[src/rtl/gbt_tx_if.sv]
// gbt_tx_if -- bus bundle between the frame source and gbt_tx_sequencer.
//
// Signals:
//   data_i       user frame, 14 lanes x 8 bits, lane n = data_i[n*8+:8]
//   data_valid_i user frame valid
//   data_ready_o sequencer accepts data_i this cycle
//   test_mode_i  request PRBS test pattern
//   data_o       frame to the 14 elink serializers
//   state_o      current sequencer state
//   link_up_o    high in LINK_UP or TEST
//   fill_cnt_o   idle frames inserted while in LINK_UP, saturating
//
// master: the frame source / observer side. slave: the sequencer.
`timescale 1ns/1ps
interface gbt_tx_if;
  logic [111:0] data_i;
  logic         data_valid_i;
  logic         data_ready_o;
  logic         test_mode_i;
  logic [111:0] data_o;
  logic [1:0]   state_o;
  logic         link_up_o;
  logic [15:0]  fill_cnt_o;

  modport master (
    output data_i, data_valid_i, test_mode_i,
    input  data_ready_o, data_o, state_o, link_up_o, fill_cnt_o
  );

  modport slave (
    input  data_i, data_valid_i, test_mode_i,
    output data_ready_o, data_o, state_o, link_up_o, fill_cnt_o
  );
endinterface

[src/rtl/gbt_tx_sequencer.sv]
// gbt_tx_sequencer -- GBT transmit link bring-up sequencer.
//
// Waits for the GBT transmitter and serializer clocking, sends TRAIN_CYCLES
// training frames, then forwards user frames with one cycle of latency and
// fills idle cycles with IDLE_BYTE on every lane.
//
// Ports:
//   clock      40 MHz frame clock (serializer parallel side)
//   reset_n    asynchronous active-low reset
//   gbt_txrdy  GBT transmitter ready, asynchronous to clock
//   link_lock  serializer locked and out of reset, synchronous to clock
//   bus        gbt_tx_if.slave: user frame handshake, serializer frame,
//              state, link-up flag and idle-fill counter
//
// Build option: define GBT_TX_PRBS_EN to include the PRBS7 test-pattern
// generator and the TEST state. Without it test_mode_i is ignored.
`timescale 1ns/1ps
module gbt_tx_sequencer #(
  parameter logic [15:0] TRAIN_CYCLES = 16'd256,
  parameter logic [7:0]  TRAIN_BYTE   = 8'hF0,
  parameter logic [7:0]  IDLE_BYTE    = 8'hBC
) (
  input  logic    clock,
  input  logic    reset_n,
  input  logic    gbt_txrdy,
  input  logic    link_lock,
  gbt_tx_if.slave bus
);

  typedef enum logic [1:0] {
    ST_WAIT    = 2'd0,
    ST_TRAIN   = 2'd1,
    ST_LINK_UP = 2'd2,
    ST_TEST    = 2'd3
  } state_e;

  state_e        state_q, state_d;
  logic          txrdy_meta_q;
  logic          txrdy_s_q;
  logic [15:0]   train_cnt_q, train_cnt_d;
  logic [111:0]  data_q, data_d;
  logic          link_up_q, link_up_d;
  logic [15:0]   fill_cnt_q, fill_cnt_d;
  logic          test_req;
  logic          data_ready;
  logic          accept;

`ifdef GBT_TX_PRBS_EN
  logic [6:0]    lfsr_q, lfsr_d;
  logic [6:0]    prbs_seed;
  logic [14:0]   prbs_step;

  // Eight steps of x^7+x^6+1; returns {next_state, byte} with the first
  // generated bit landing in byte bit 7.
  function automatic logic [14:0] prbs7_step8(input logic [6:0] seed);
    logic [6:0] s;
    logic [7:0] b;
    logic       nb;
    s = seed;
    b = 8'h00;
    for (int i = 0; i < 8; i++) begin
      nb = s[6] ^ s[5];
      s  = {s[5:0], nb};
      b  = {b[6:0], nb};
    end
    return {s, b};
  endfunction

  assign test_req   = bus.test_mode_i;
  assign data_ready = (state_q == ST_LINK_UP) & txrdy_s_q & link_lock & ~bus.test_mode_i;
`else
  logic unused_test_mode;
  assign unused_test_mode = bus.test_mode_i;
  assign test_req   = 1'b0;
  assign data_ready = (state_q == ST_LINK_UP) & txrdy_s_q & link_lock;
`endif

  assign accept = bus.data_valid_i & data_ready;

  always_comb begin
    state_d     = state_q;
    train_cnt_d = train_cnt_q;
    fill_cnt_d  = fill_cnt_q;
    data_d      = {14{IDLE_BYTE}};
`ifdef GBT_TX_PRBS_EN
    lfsr_d      = lfsr_q;
    prbs_seed   = lfsr_q;
    prbs_step   = 15'h0;
`endif

    // Loss of transmitter ready or serializer lock overrides everything.
    if (!txrdy_s_q || !link_lock) begin
      state_d = ST_WAIT;
    end else begin
      case (state_q)
        ST_WAIT: begin
          state_d     = ST_TRAIN;
          train_cnt_d = 16'd0;
        end
        ST_TRAIN: begin
          // The entry edge already emitted frame 1, so the count tops out
          // at TRAIN_CYCLES-1.
          if (train_cnt_q == TRAIN_CYCLES - 16'd1) state_d = ST_LINK_UP;
          else train_cnt_d = train_cnt_q + 16'd1;
        end
        ST_LINK_UP: if (test_req)  state_d = ST_TEST;
        ST_TEST:    if (!test_req) state_d = ST_LINK_UP;
        default:    state_d = ST_WAIT;
      endcase
    end

    // Output frame follows the state being entered so data_o and state_o
    // update on the same edge.
    if (state_d == ST_TRAIN) begin
      data_d = {14{TRAIN_BYTE}};
    end else if (state_d == ST_LINK_UP) begin
      if (accept) data_d = bus.data_i;
    end
`ifdef GBT_TX_PRBS_EN
    else if (state_d == ST_TEST) begin
      prbs_seed = (state_q == ST_TEST) ? lfsr_q : 7'h7F;
      prbs_step = prbs7_step8(prbs_seed);
      lfsr_d    = prbs_step[14:8];
      data_d    = {14{prbs_step[7:0]}};
    end
`endif

    // Only idle frames sent while staying in LINK_UP are counted.
    if (state_q == ST_LINK_UP && state_d == ST_LINK_UP && !accept &&
        fill_cnt_q != 16'hFFFF) begin
      fill_cnt_d = fill_cnt_q + 16'd1;
    end

    link_up_d = (state_d == ST_LINK_UP) || (state_d == ST_TEST);
  end

  always_ff @(posedge clock or negedge reset_n) begin
    if (!reset_n) begin
      txrdy_meta_q <= 1'b0;
      txrdy_s_q    <= 1'b0;
      state_q      <= ST_WAIT;
      train_cnt_q  <= 16'd0;
      data_q       <= 112'h0;
      link_up_q    <= 1'b0;
      fill_cnt_q   <= 16'd0;
`ifdef GBT_TX_PRBS_EN
      lfsr_q       <= 7'h7F;
`endif
    end else begin
      txrdy_meta_q <= gbt_txrdy;
      txrdy_s_q    <= txrdy_meta_q;
      state_q      <= state_d;
      train_cnt_q  <= train_cnt_d;
      data_q       <= data_d;
      link_up_q    <= link_up_d;
      fill_cnt_q   <= fill_cnt_d;
`ifdef GBT_TX_PRBS_EN
      lfsr_q       <= lfsr_d;
`endif
    end
  end

  assign bus.data_ready_o = data_ready;
  assign bus.data_o       = data_q;
  assign bus.state_o      = state_q;
  assign bus.link_up_o    = link_up_q;
  assign bus.fill_cnt_o   = fill_cnt_q;

endmodule

[src/flat_wrapper.sv]
// flat-port wrapper written by rule: the top's interface ports become plain ports
module gbt_tx_sequencer_flat 
#(
  parameter logic [15:0] TRAIN_CYCLES = 16'd256,
  parameter logic [7:0]  TRAIN_BYTE   = 8'hF0,
  parameter logic [7:0]  IDLE_BYTE    = 8'hBC
)
  (clock, reset_n, gbt_txrdy, link_lock, bus_data_i, bus_data_valid_i, bus_test_mode_i, bus_data_ready_o, bus_data_o, bus_state_o, bus_link_up_o, bus_fill_cnt_o);
  gbt_tx_if bus_i ();
  input  logic clock;
  input  logic reset_n;
  input  logic gbt_txrdy;
  input  logic link_lock;
  input wire logic [$bits(bus_i.data_i)-1:0] bus_data_i;
  input wire logic [$bits(bus_i.data_valid_i)-1:0] bus_data_valid_i;
  input wire logic [$bits(bus_i.test_mode_i)-1:0] bus_test_mode_i;
  output wire logic [$bits(bus_i.data_ready_o)-1:0] bus_data_ready_o;
  output wire logic [$bits(bus_i.data_o)-1:0] bus_data_o;
  output wire logic [$bits(bus_i.state_o)-1:0] bus_state_o;
  output wire logic [$bits(bus_i.link_up_o)-1:0] bus_link_up_o;
  output wire logic [$bits(bus_i.fill_cnt_o)-1:0] bus_fill_cnt_o;
  assign bus_i.data_i = bus_data_i;
  assign bus_i.data_valid_i = bus_data_valid_i;
  assign bus_i.test_mode_i = bus_test_mode_i;
  assign bus_data_ready_o = bus_i.data_ready_o;
  assign bus_data_o = bus_i.data_o;
  assign bus_state_o = bus_i.state_o;
  assign bus_link_up_o = bus_i.link_up_o;
  assign bus_fill_cnt_o = bus_i.fill_cnt_o;
  gbt_tx_sequencer #(.TRAIN_CYCLES(TRAIN_CYCLES), .TRAIN_BYTE(TRAIN_BYTE), .IDLE_BYTE(IDLE_BYTE)) u_core (.clock(clock), .reset_n(reset_n), .gbt_txrdy(gbt_txrdy), .link_lock(link_lock), .bus(bus_i));
endmodule
[config.mk]
export PLATFORM = ihp-sg13g2
export DESIGN_NAME = gbt_tx_sequencer_flat
export DESIGN_NICKNAME = d
export VERILOG_FILES = /design/src/rtl/gbt_tx_if.sv /design/src/rtl/gbt_tx_sequencer.sv /design/src/flat_wrapper.sv
export SDC_FILE = /design/constraint.sdc
export NUM_CORES = 1
export LEC_CHECK = 0
export BUFFER_PORTS_ARGS = -buffer_cell sg13g2_buf_2
export CORE_MARGIN = 22
export CORE_UTILIZATION = 30
export CTS_CLUSTER_DIAMETER = 30
export DETAILED_ROUTE_END_ITERATION = 7
export PLACE_DENSITY_LB_ADDON = 0.1
export SLEW_MARGIN = 40
export SYNTH_ARGS = -nofsm -noshare
export SYNTH_HDL_FRONTEND = slang
export SYNTH_SLANG_ARGS = --single-unit
export TNS_END_PERCENT = 1
[constraint.sdc]
create_clock -name clock -period 2.25 [get_ports clock]
set_clock_uncertainty 0.15 [all_clocks]
set_input_delay 0.225 -clock clock [delete_from_list [all_inputs] [get_ports clock]]
set_output_delay 0.225 -clock clock [all_outputs]
set_load 0.02 [all_outputs]
==> summary.md, run 1 <==
| Metric | Value |
|---|---|
| First-pass GRT wire length | about 40 mm |
| Clock sinks | 148 |
| Area Growth Syn to Fin | 59.3% |
| Critical-path top delay cell | dfrbpq_1 |
| Worst min-delay path class | flip-flop to flip-flop |
| Number of buffers created by CTS | slightly below 50 |
| Row cnt | 48 |
| Synth area leaders | dfrbpq_1, nand2b_1, a21oi_1 |
| Commonest non-fill, non-tap cell in the layout | buf_2 |
| Die height | between 200 and 250 µm |
| Req. time, crit path | between 2 and 2.5 ns |
| Fill cells | ~1,900 |
| Synth unique cells | 26 |
| Final slew viol count | 0 |
| Post-synth top flop | dfrbpq_1 |
| Wire length on Metal4 | 335 µm |
| Reg area | between 7000 and 8000 µm² |
| Clock transition at path regs | 0.03 ns |
| #FFs+latches synth | between 100 and 150 |
| Critical Path, Cell by Cell | nand3_1 -> buf_1 -> nor4_1 -> a21o_1 -> inv_2 -> buf_1 -> buf_1 -> a21oi_1 |
| Buf+Inv Stages, Crit Path | 4 |
| I/O Pins | between 200 and 300 |
| Number of max-cap violations | 0 |
| Startpoint Class | flip-flop |
| TNS Setup | 0 ns |
| Seq/Total Area, Yosys | 72.3% |
| Full die area | 51,500 µm² |
| Worst-Skew Late Latency | roughly 0.38 ns |
| Kind of critical path | flip-flop to flip-flop |
| TritonRoute pass-1 iters | 4 |
| Tap Count | 0 |
| Setup ws final | approximately 0.50 ns |
| Total gr overflow | 0 |
| H-tree Lvls | 5 |
| Root buf cell | buf_8 |
| Routed vias | between 4,000 and 5,000 |
| Utilization after layout | between 40% and 50% |
| Most frequent cells in the layout | buf_2, dfrbpq_1, dlygate4sd3_1, buf_1, nand2b_1 |
| Synth Instances | roughly 450 |
| Worst-margin pin slew | roughly 0.35 ns |
| Multi-input gate area | 2410 µm² |
| Outcome | finished with violations |
| Worst Path Arrival | 1.83 ns |
| GP Congestion | about 0.58 |
| Nets | 1,018 |
| RSZ-0062 raised after global routing | no |
| Pin count of the biggest net entering global routing | 17 |
| Failing checks | fanout limit |
| Most used cell along the critical path | buf_1 |
| Chip width | 227 µm |
| CP max stage delay | around 0.24 ns |
| Initial antenna violation count | 0 |
| Gr usage total | between 7 and 8% |
| PortBufs | 248 |
| Final period utilization | between 70% and 80% |
| Ys Warns | 1 |
| Post-Synthesis Net Count | ~570 |
| Leading area contributor after synthesis | dfrbpq_1 |
| N_diodes | 0 |
| Via density per instance | 5.23 |
| CORE AREA | approximately 33,000 µm² |
| Post_cts resized | 0 |
| Slew HR | ~86% |
| Synth top area share | approximately 72% |
| Iteration-0 DRC Markers | 144 |
| Initial core utilization | about 30% |
| Setup crit end kind | flip-flop |
| Fmax | 571 MHz |
| DRC Markers | 0 |
| P_leak | roughly 1.2 µW |
| VDD IR-drop max | roughly 6000 µV |
| HPWL after DPL | about 21 mm |
| Largest fanout on the critical path | 8 |
| Avg WL per Cell | 30.4 µm |
| CTS tree | done |
| Setup Viol. Count Final | 0 |
| Hold Crit Depth | 0 |
| Worst path depth | 8 |
| Max-fanout violation count | 1 |
| Antenna viol nets, final | 0 |
| DRT Wirelength | around 28 mm |
| Via count of the first global-routing pass | about 5,000 |
| Crit path max-delay family | buffers and inverters |
| Post-synthesis cell area | around 10,000 µm² |
| Power Density | about 430 nW/µm² |
| Pre-CTS WS | a little over 0.5 ns |
| Final Hold Viols | 0 |
| Metal3 wire len | 10.8 mm |
| Syn Area/Cell | around 22 µm² |
| Wl on Metal2 | roughly 16 mm |
| Worst reg-to-reg path cell count | 8 |
| Share of layout cells above drive strength 1 | about 34% |
| Clock Path Buffers | 3 |
| Period minus WS final | 1.75 ns |
## report_power, final
part	total (µW)	switching, µW	internal [µW]
sequential	3470	10.2	3460
combinational	354	141	212
clock	3040	917	2120
total	6860	1070	5790
## final timing paths
check / startpoint / endpoint / slack [ns]
worst max register to register: u_core.train_cnt_q[0] / u_core.bus.data_o[75] / 0.50
max in group asynchronous: reset_n / u_core.bus.data_o[56] / 1.33
worst max-delay path: u_core.train_cnt_q[0] / u_core.bus.data_o[75] / 0.50
min in group asynchronous: reset_n / u_core.bus.data_o[19] / 0.06
worst min-delay path: u_core.txrdy_meta_q / u_core.txrdy_s_q / 0.04
worst min register to register: u_core.txrdy_meta_q / u_core.txrdy_s_q / 0.04
## layer usage
layer   track usage [%]  share of wire, %
Metal2             19.2                60
Metal3             10.1                39
Metal4            0.232               1.2
Metal5                0             0.025
## cell families (layout without fill, tap and decap cells)
kind of cell | after synthesis | count (layout) | synth area share, %
mux | 3 | 3 | 0.542
flops | 148 | 148 | 72.3
buf+inv | 58 | 517 | 3.69
xor+xnor | 11 | 11 | 1.59
compound gates | 78 | 78 | 7.78
simple gates | 153 | 153 | 14.1
## worst register-to-register path: cells and delay by family, from the launching register on
family                 cells  stage delay, ns
buffers and inverters      4            0.61
AND/OR/NAND/NOR            2            0.30
flip-flops                 1            0.24
AO/OA/AOI/OAI              2            0.32
## synth_stat cells, types with 6 or more instances
cell	count
o21ai_1	22
nand2_1	16
and2_1	34
nand2b_1	49
buf_1	16
nand4_1	8
a21oi_1	36
nand3_1	9
and3_1	6
inv_1	36
xnor2_1	6
dfrbpq_1	148
nor2_1	13
a21o_1	20
## per-stage QoR
stage          hold slack, ns  power [µW]  std cells  cell area, µm²
3_3_place_gp           0.0354        3720        734           12500
6_report               0.0409        6860        910           16000
2_1_floorplan          0.0336        3560        451           10000
5_1_grt                0.0401        7060        910           16000
3_5_place_dp           0.0342        3720        734           12500
4_1_cts                0.0411        6910        910           16000
## timing repair
action	in CTS	in global routing
endpoints found under the setup margin	0	0
hold buffers	115	0
hold endpoints to repair	116	0
setup buffers	0	0
## final cells by class
type / count / area share [%]
clock buffer: 49 / 9.41
clock inverter: 12 / 0.409
timing repair buffer: 419 / 28.5
multi-input combinational: 245 / 15.1
sequential: 148 / 45.4
inverter: 37 / 1.27
## flip-flops by register name, summed over array words and instances (netlist names)
name,count
u_core.bus.data_o,112
u_core.bus.fill_cnt_o,16
u_core.bus.state_o,1
u_core.train_cnt_q,16
u_core.txrdy_meta_q,1
u_core.bus.link_up_o,1
u_core.txrdy_s_q,1
(Power assumes the default switching activity.)
==> run 2, diff against run 1 <==
- clock period: 2.25 -> 1.4 ns (I/O delays scaled with it)
==> run 2 against run 1 <==
Compared with the run above:
- the run still ends with fanout limit unresolved
- design area grew 4.0%
- worst hold slack improved by 0.00064 ns
- maximum frequency grew 28%
- via count grew 4.1%
- largest power group unchanged
==> summary.md, run 2 (synthesis results as in run 1) <==
| Metric | Value |
|---|---|
| Initial antenna violation count | 0 |
| CP max stage delay | between 0.15 and 0.2 ns |
| Clock Path Buffers | 3 |
| Routed vias | 4,957 |
| Reg area | around 7300 µm² |
| Pin count of the biggest net entering global routing | 17 |
| Metal3 wire len | 11.1 mm |
| CORE AREA | about 33,000 µm² |
| Power Density | 666 nW/µm² |
| Worst min-delay path class | flip-flop to flip-flop |
| Total gr overflow | 0 |
| Nets | 1,066 |
| H-tree Lvls | 5 |
| Period minus WS final | between 1 and 1.5 ns |
| HPWL after DPL | between 20 and 25 mm |
| Kind of critical path | flip-flop to flip-flop |
| Req. time, crit path | ~1.5 ns |
| Max reg flops | between 100 and 150 |
| Finished Cell Area | between 15,000 and 20,000 µm² |
| Area Growth Syn to Fin | 65.7% |
| Area post-placement | about 13,000 µm² |
| Crit path max-delay family | simple AND/OR/NAND/NOR gates |
| TritonRoute pass-1 iters | 4 |
| Via count of the first global-routing pass | roughly 5,300 |
| Buf+Inv Stages, Crit Path | 2 |
| Commonest non-fill, non-tap cell in the layout | buf_2 |
| Row cnt | 48 |
| I/O Pins | 250 |
| Full die area | 51,500 µm² |
| Slew HR | between 90% and 100% |
| Iteration-0 DRC Markers | around 180 |
| Wire length on Metal4 | ~580 µm |
| Startpoint Class | flip-flop |
| DRT Wirelength | 28.2 mm |
| Tap Count | 0 |
| Critical Path, Cell by Cell | nand3_1 -> buf_2 -> nor4_2 -> buf_1 -> nand4_1 -> a21o_1 -> a21o_1 |
| Failing checks | fanout limit |
| Gr usage total | about 7.3% |
| Outcome | finished with violations |
| Via density per instance | slightly above 5 |
| Clock transition at path regs | around 0.03 ns |
| Min Hold Slack | 0.0415 ns |
| Final slew viol count | 0 |
| Number of max-cap violations | 0 |
| DRC Markers | 0 |
| Setup Viol. Count Final | 0 |
| Chip width | about 230 µm |
| Share of layout cells above drive strength 1 | a little over a third |
| Multi-input gate area | ~2400 µm² |
| Setup crit end kind | flip-flop |
| Critical-path top delay cell | dfrbpq_2 |
| Fmax | around 730 MHz |
| PortBufs | 248 |
| GP Congestion | between 0.5 and 0.6 |
| Antenna viol nets, final | 0 |
| Most frequent cells in the layout | buf_2, dfrbpq_1, dlygate4sd3_1, buf_1, nand2b_1 |
| CTS tree | done |
| Die height | between 200 and 250 µm |
| Avg WL per Cell | around 29 µm |
| RSZ-0062 raised after global routing | yes |
| Fill cells | between 1,500 and 2,000 |
| Worst-Skew Late Latency | between 0.3 and 0.4 ns |
| Largest fanout on the critical path | 3 |
| P_leak | around 1.2 µW |
| Final Hold Viols | 0 |
| Initial core utilization | between 30% and 40% |
| Most used cell along the critical path | a21o_1 |
| N_diodes | 0 |
| Root buf cell | buf_8 |
| First-pass GRT wire length | a little over 40 mm |
| Wl on Metal2 | roughly 17 mm |
| Final period utilization | roughly 98% |
| Number of buffers created by CTS | 49 |
| Worst Path Arrival | roughly 1.5 ns |
| Clock sinks | roughly 150 |
| Worst-margin pin slew | around 0.24 ns |
| Max-fanout violation count | 1 |
| VDD IR-drop max | approximately 7900 µV |
-- run 2: timing repair --
item	CTS	global route
gates resized for setup	1	11
setup buffers	0	6
endpoints found under the hold margin	119	0
hold buffers	116	0
cloned	0	0
endpoints found under the setup margin	1	58
pin swaps	0	8
-- run 2: routing by layer --
metal   GRT usage (%)  up-vias  share of wire (%)
Metal5              0        -                  0
Metal4          0.240        0                2.1
Metal2           19.5     2281                 59
Metal1              -     2611                  -
Metal3           10.5       65                 39
-- run 2: power by group --
part	total, µW	switching [µW]	internal [µW]
clock	4900	1490	3410
sequential	5570	11.2	5560
combinational	603	237	366
total	11100	1730	9330
-- run 2: worst register-to-register path, delay by kind of cell (launching register included) --
kind	cells	stage delay, ns
buffers and inverters	2	0.23
and+or+nand+nor	3	0.41
DFF	1	0.19
AOI/OAI and AO/OA	2	0.27
-- run 2: path summary, 6_finish.rpt --
| path | startpoint | end | slack, ns | cells after the start |
|---|---|---|---|---|
| min reg2reg | u_core.txrdy_meta_q | u_core.txrdy_s_q | 0.04 | 0 |
| min | u_core.txrdy_meta_q | u_core.txrdy_s_q | 0.04 | 0 |
| max in group asynchronous | reset_n | u_core.bus.data_o[13] | 0.34 | 4 |
| max reg2reg | u_core.train_cnt_q[5] | u_core.train_cnt_q[15] | 0.03 | 7 |
| min in group asynchronous | reset_n | u_core.bus.fill_cnt_o[3] | 0.36 | 3 |
| max | u_core.train_cnt_q[5] | u_core.train_cnt_q[15] | 0.03 | 7 |
-- run 2: final cells by class --
type / count / area share [%]
Clock buffer: 49 / 9.05
Clock inverter: 12 / 0.393
Sequential cell: 148 / 43.6
Multi-Input combinational cell: 245 / 14.7
Inverter: 37 / 1.22
Timing Repair Buffer: 467 / 31.0
-- run 2: through the flow --
stage	total power, µW	std cells	setup slack [ns]	utilization (%)	TNS [ns]
after floorplan	5720	451	0.0252	-	0
after global placement	6000	775	0.0296	39.5	0
after detailed placement	6010	775	-0.0117	39.5	-0.0117
after CTS	11100	952	0.0121	50.0	0
after global routing	11400	958	-0.0610	50.2	-0.341
final	11100	958	0.0301	50.2	0
==> run 3, diff against run 2 <==
--- a/config.mk
+++ b/config.mk
@@ -8,4 +8,6 @@
 export BUFFER_PORTS_ARGS = -buffer_cell sg13g2_buf_2
+export CELL_PAD_IN_SITES_DETAIL_PLACEMENT = 0
+export CELL_PAD_IN_SITES_GLOBAL_PLACEMENT = 2
 export CORE_MARGIN = 22
-export CORE_UTILIZATION = 30
+export CORE_UTILIZATION = 29
 export CTS_CLUSTER_DIAMETER = 30
==> constraint.sdc (replaced) <==
create_clock -name clock -period 1.4 [get_ports clock]
set_clock_uncertainty 0.15 [all_clocks]
set_input_delay 0.28 -clock clock [delete_from_list [all_inputs] [get_ports clock]]
set_output_delay 0.28 -clock clock [all_outputs]
set_load 0.02 [all_outputs]
==> run 3 against run 2 <==
Compared with the run above:
- the run still ends with fanout limit unresolved
- utilization is 1.8 points lower
- highest routed layer unchanged
- critical path type unchanged
- sequential share of layout area is 0.13 points lower
- critical path depth stayed put
- sequential power hardly changed
- via count is 2.8% lower
- wire length is 0.68% lower
- worst hold slack better by 0.0075 ns
- die area is 2.8% higher
==> summary.md, run 3 (synthesis results as in run 1) <==
| Metric | Value |
|---|---|
| RSZ-0062 raised after global routing | yes |
| Max reg flops | around 110 |
| Worst-Skew Late Latency | 0.37 ns |
| Failing checks | fanout limit |
| DRC Markers | 0 |
| I/O Pins | 250 |
| Root buf cell | buf_8 |
| Slew HR | approximately nine tenths |
| CTS tree | done |
| H-tree Lvls | 5 |
| Metal3 wire len | between 10 and 15 mm |
| Most frequent cells in the layout | buf_2, dfrbpq_1, dlygate4sd3_1, buf_1, buf_8 |
| Commonest non-fill, non-tap cell in the layout | buf_2 |
| Number of max-cap violations | 0 |
| Startpoint Class | flip-flop |
| Period minus WS final | about 1.4 ns |
| DRT Wirelength | 28.0 mm |
| Wire length on Metal4 | 241 µm |
| Chip width | ~230 µm |
| Fmax | roughly 740 MHz |
| CP max stage delay | approximately 0.21 ns |
| Setup Viol. Count Final | 0 |
| Initial core utilization | 29.2% |
| Outcome | finished with violations |
| Pre-CTS WS | -0.243 ns |
| Share of layout cells above drive strength 1 | a little under two fifths |
| Max-fanout violation count | 1 |
| Req. time, crit path | around 1.5 ns |
| Pin count of the biggest net entering global routing | 17 |
| Setup crit end kind | flip-flop |
| HPWL after DPL | 21.3 mm |
| Kind of critical path | flip-flop to flip-flop |
| N_diodes | 0 |
| Nets | between 1,000 and 1,500 |
| Critical-path top delay cell | dfrbpq_1 |
| Via count of the first global-routing pass | 5,296 |
| Initial antenna violation count | 0 |
| Clock Path Buffers | 3 |
| Setup ws final | between 0.04 and 0.05 ns |
| First-pass GRT wire length | roughly 41 mm |
| Power Density | around 660 nW/µm² |
| Gr usage total | 7.06% |
| Clock sinks | about 150 |
| Number of buffers created by CTS | a little under 50 |
| Iteration-0 DRC Markers | between 200 and 250 |
| Buf+Inv Stages, Crit Path | 2 |
| Total gr overflow | 0 |
| P_leak | 1.26 µW |
| Area Growth Syn to Fin | 66.2% |
| Via density per instance | around 5.1 |
| Full die area | between 50,000 and 60,000 µm² |
| Multi-input gate area | ~2500 µm² |
| Final slew viol count | 0 |
| Clock transition at path regs | 0.03 ns |
| Worst min-delay path class | flip-flop to flip-flop |
| Routed vias | between 4,000 and 5,000 |
| Avg WL per Cell | between 20 and 30 µm |
| Antenna viol nets, final | 0 |
| Crit path max-delay family | simple AND/OR/NAND/NOR gates |
| Die height | 230 µm |
| Tap Count | 0 |
| Top routing layer in use | Metal4 |
| Largest fanout on the critical path | 5 |
| Final Hold Viols | 0 |
| TritonRoute pass-1 iters | 4 |
| Fill cells | 1,949 |
| Worst Path Arrival | 1.45 ns |
| Power after layout | approximately 11,000 µW |
| Wl on Metal2 | about 16 mm |
| Reg area | about 7300 µm² |
| PortBufs | roughly 250 |
| CORE AREA | 34,400 µm² |
| Critical Path, Cell by Cell | nand2_1 -> buf_1 -> nor4_2 -> buf_2 -> nand3_1 -> nor3_1 -> a21o_1 |
| GP Congestion | 0.599 |
| Worst-margin pin slew | ~0.26 ns |
| Row cnt | ~50 |
| Final period utilization | 96.6% |
| VDD IR-drop max | ~6500 µV |
-- run 3: changes by cell type in the layout (fill, tap and decap cells not counted), moves of 3 or more --
| cell | previous run | this run |
|---|---|---|
| buf_1 | 66 | 56 |
| buf_2 | 269 | 272 |
| buf_8 | 42 | 49 |
| dlygate4sd3_1 | 116 | 113 |
-- run 3: per-stage QoR --
step | instances | TNS, ns | util [%] | hold WS [ns] | instance area, µm²
floorplan | 451 | 0 | - | 0.0336 | 10000
global placement | 774 | -2.66 | 38.1 | 0.0369 | 13100
detailed placement | 776 | -8.41 | 38.2 | 0.0424 | 13100
CTS | 950 | -0.0102 | 48.1 | 0.0525 | 16600
global route | 954 | -0.210 | 48.5 | 0.0580 | 16700
finish | 954 | 0 | 48.5 | 0.0490 | 16700
-- run 3: final cells by class --
type                       count  share of cell area [%]
clock inverter                12                   0.392
multi-input combinational    245                    14.8
inverter                      37                    1.22
timing repair buffer         463                    31.1
sequential                   148                    43.5
clock buffer                  49                    9.02
-- run 3: path summary, 6_finish.rpt --
kind	startpoint	to	slack (ns)	cells after the start
worst min register to register	u_core.txrdy_meta_q	u_core.txrdy_s_q	0.05	0
worst max-delay path	u_core.train_cnt_q[4]	u_core.train_cnt_q[11]	0.05	7
min in group asynchronous	reset_n	u_core.bus.data_o[41]	0.08	2
worst max register to register	u_core.train_cnt_q[4]	u_core.train_cnt_q[11]	0.05	7
max in group asynchronous	reset_n	u_core.bus.data_o[73]	0.69	4
worst min-delay path	u_core.txrdy_meta_q	u_core.txrdy_s_q	0.05	0
-- run 3: power breakdown --
part,internal [µW],total [µW],switching (µW)
Combinational,366,605,238
Sequential,5560,5570,11.9
Clock,3410,4900,1490
Total,9330,11100,1740
-- run 3: timing repair --
action	4_1_cts	5_1_grt
pin swaps	1	12
resized for setup	4	18
setup buffers	1	4
hold buffers	113	0
setup endpoints to repair	23	49
hold endpoints to repair	113	0
-- run 3: layer usage --
metal / vias to the layer above / global-route usage (%)
Metal5: - / 0
Metal4: 0 / 0
Metal3: 38 / 10.8
Metal2: 2186 / 18.2
Metal1: 2594 / -
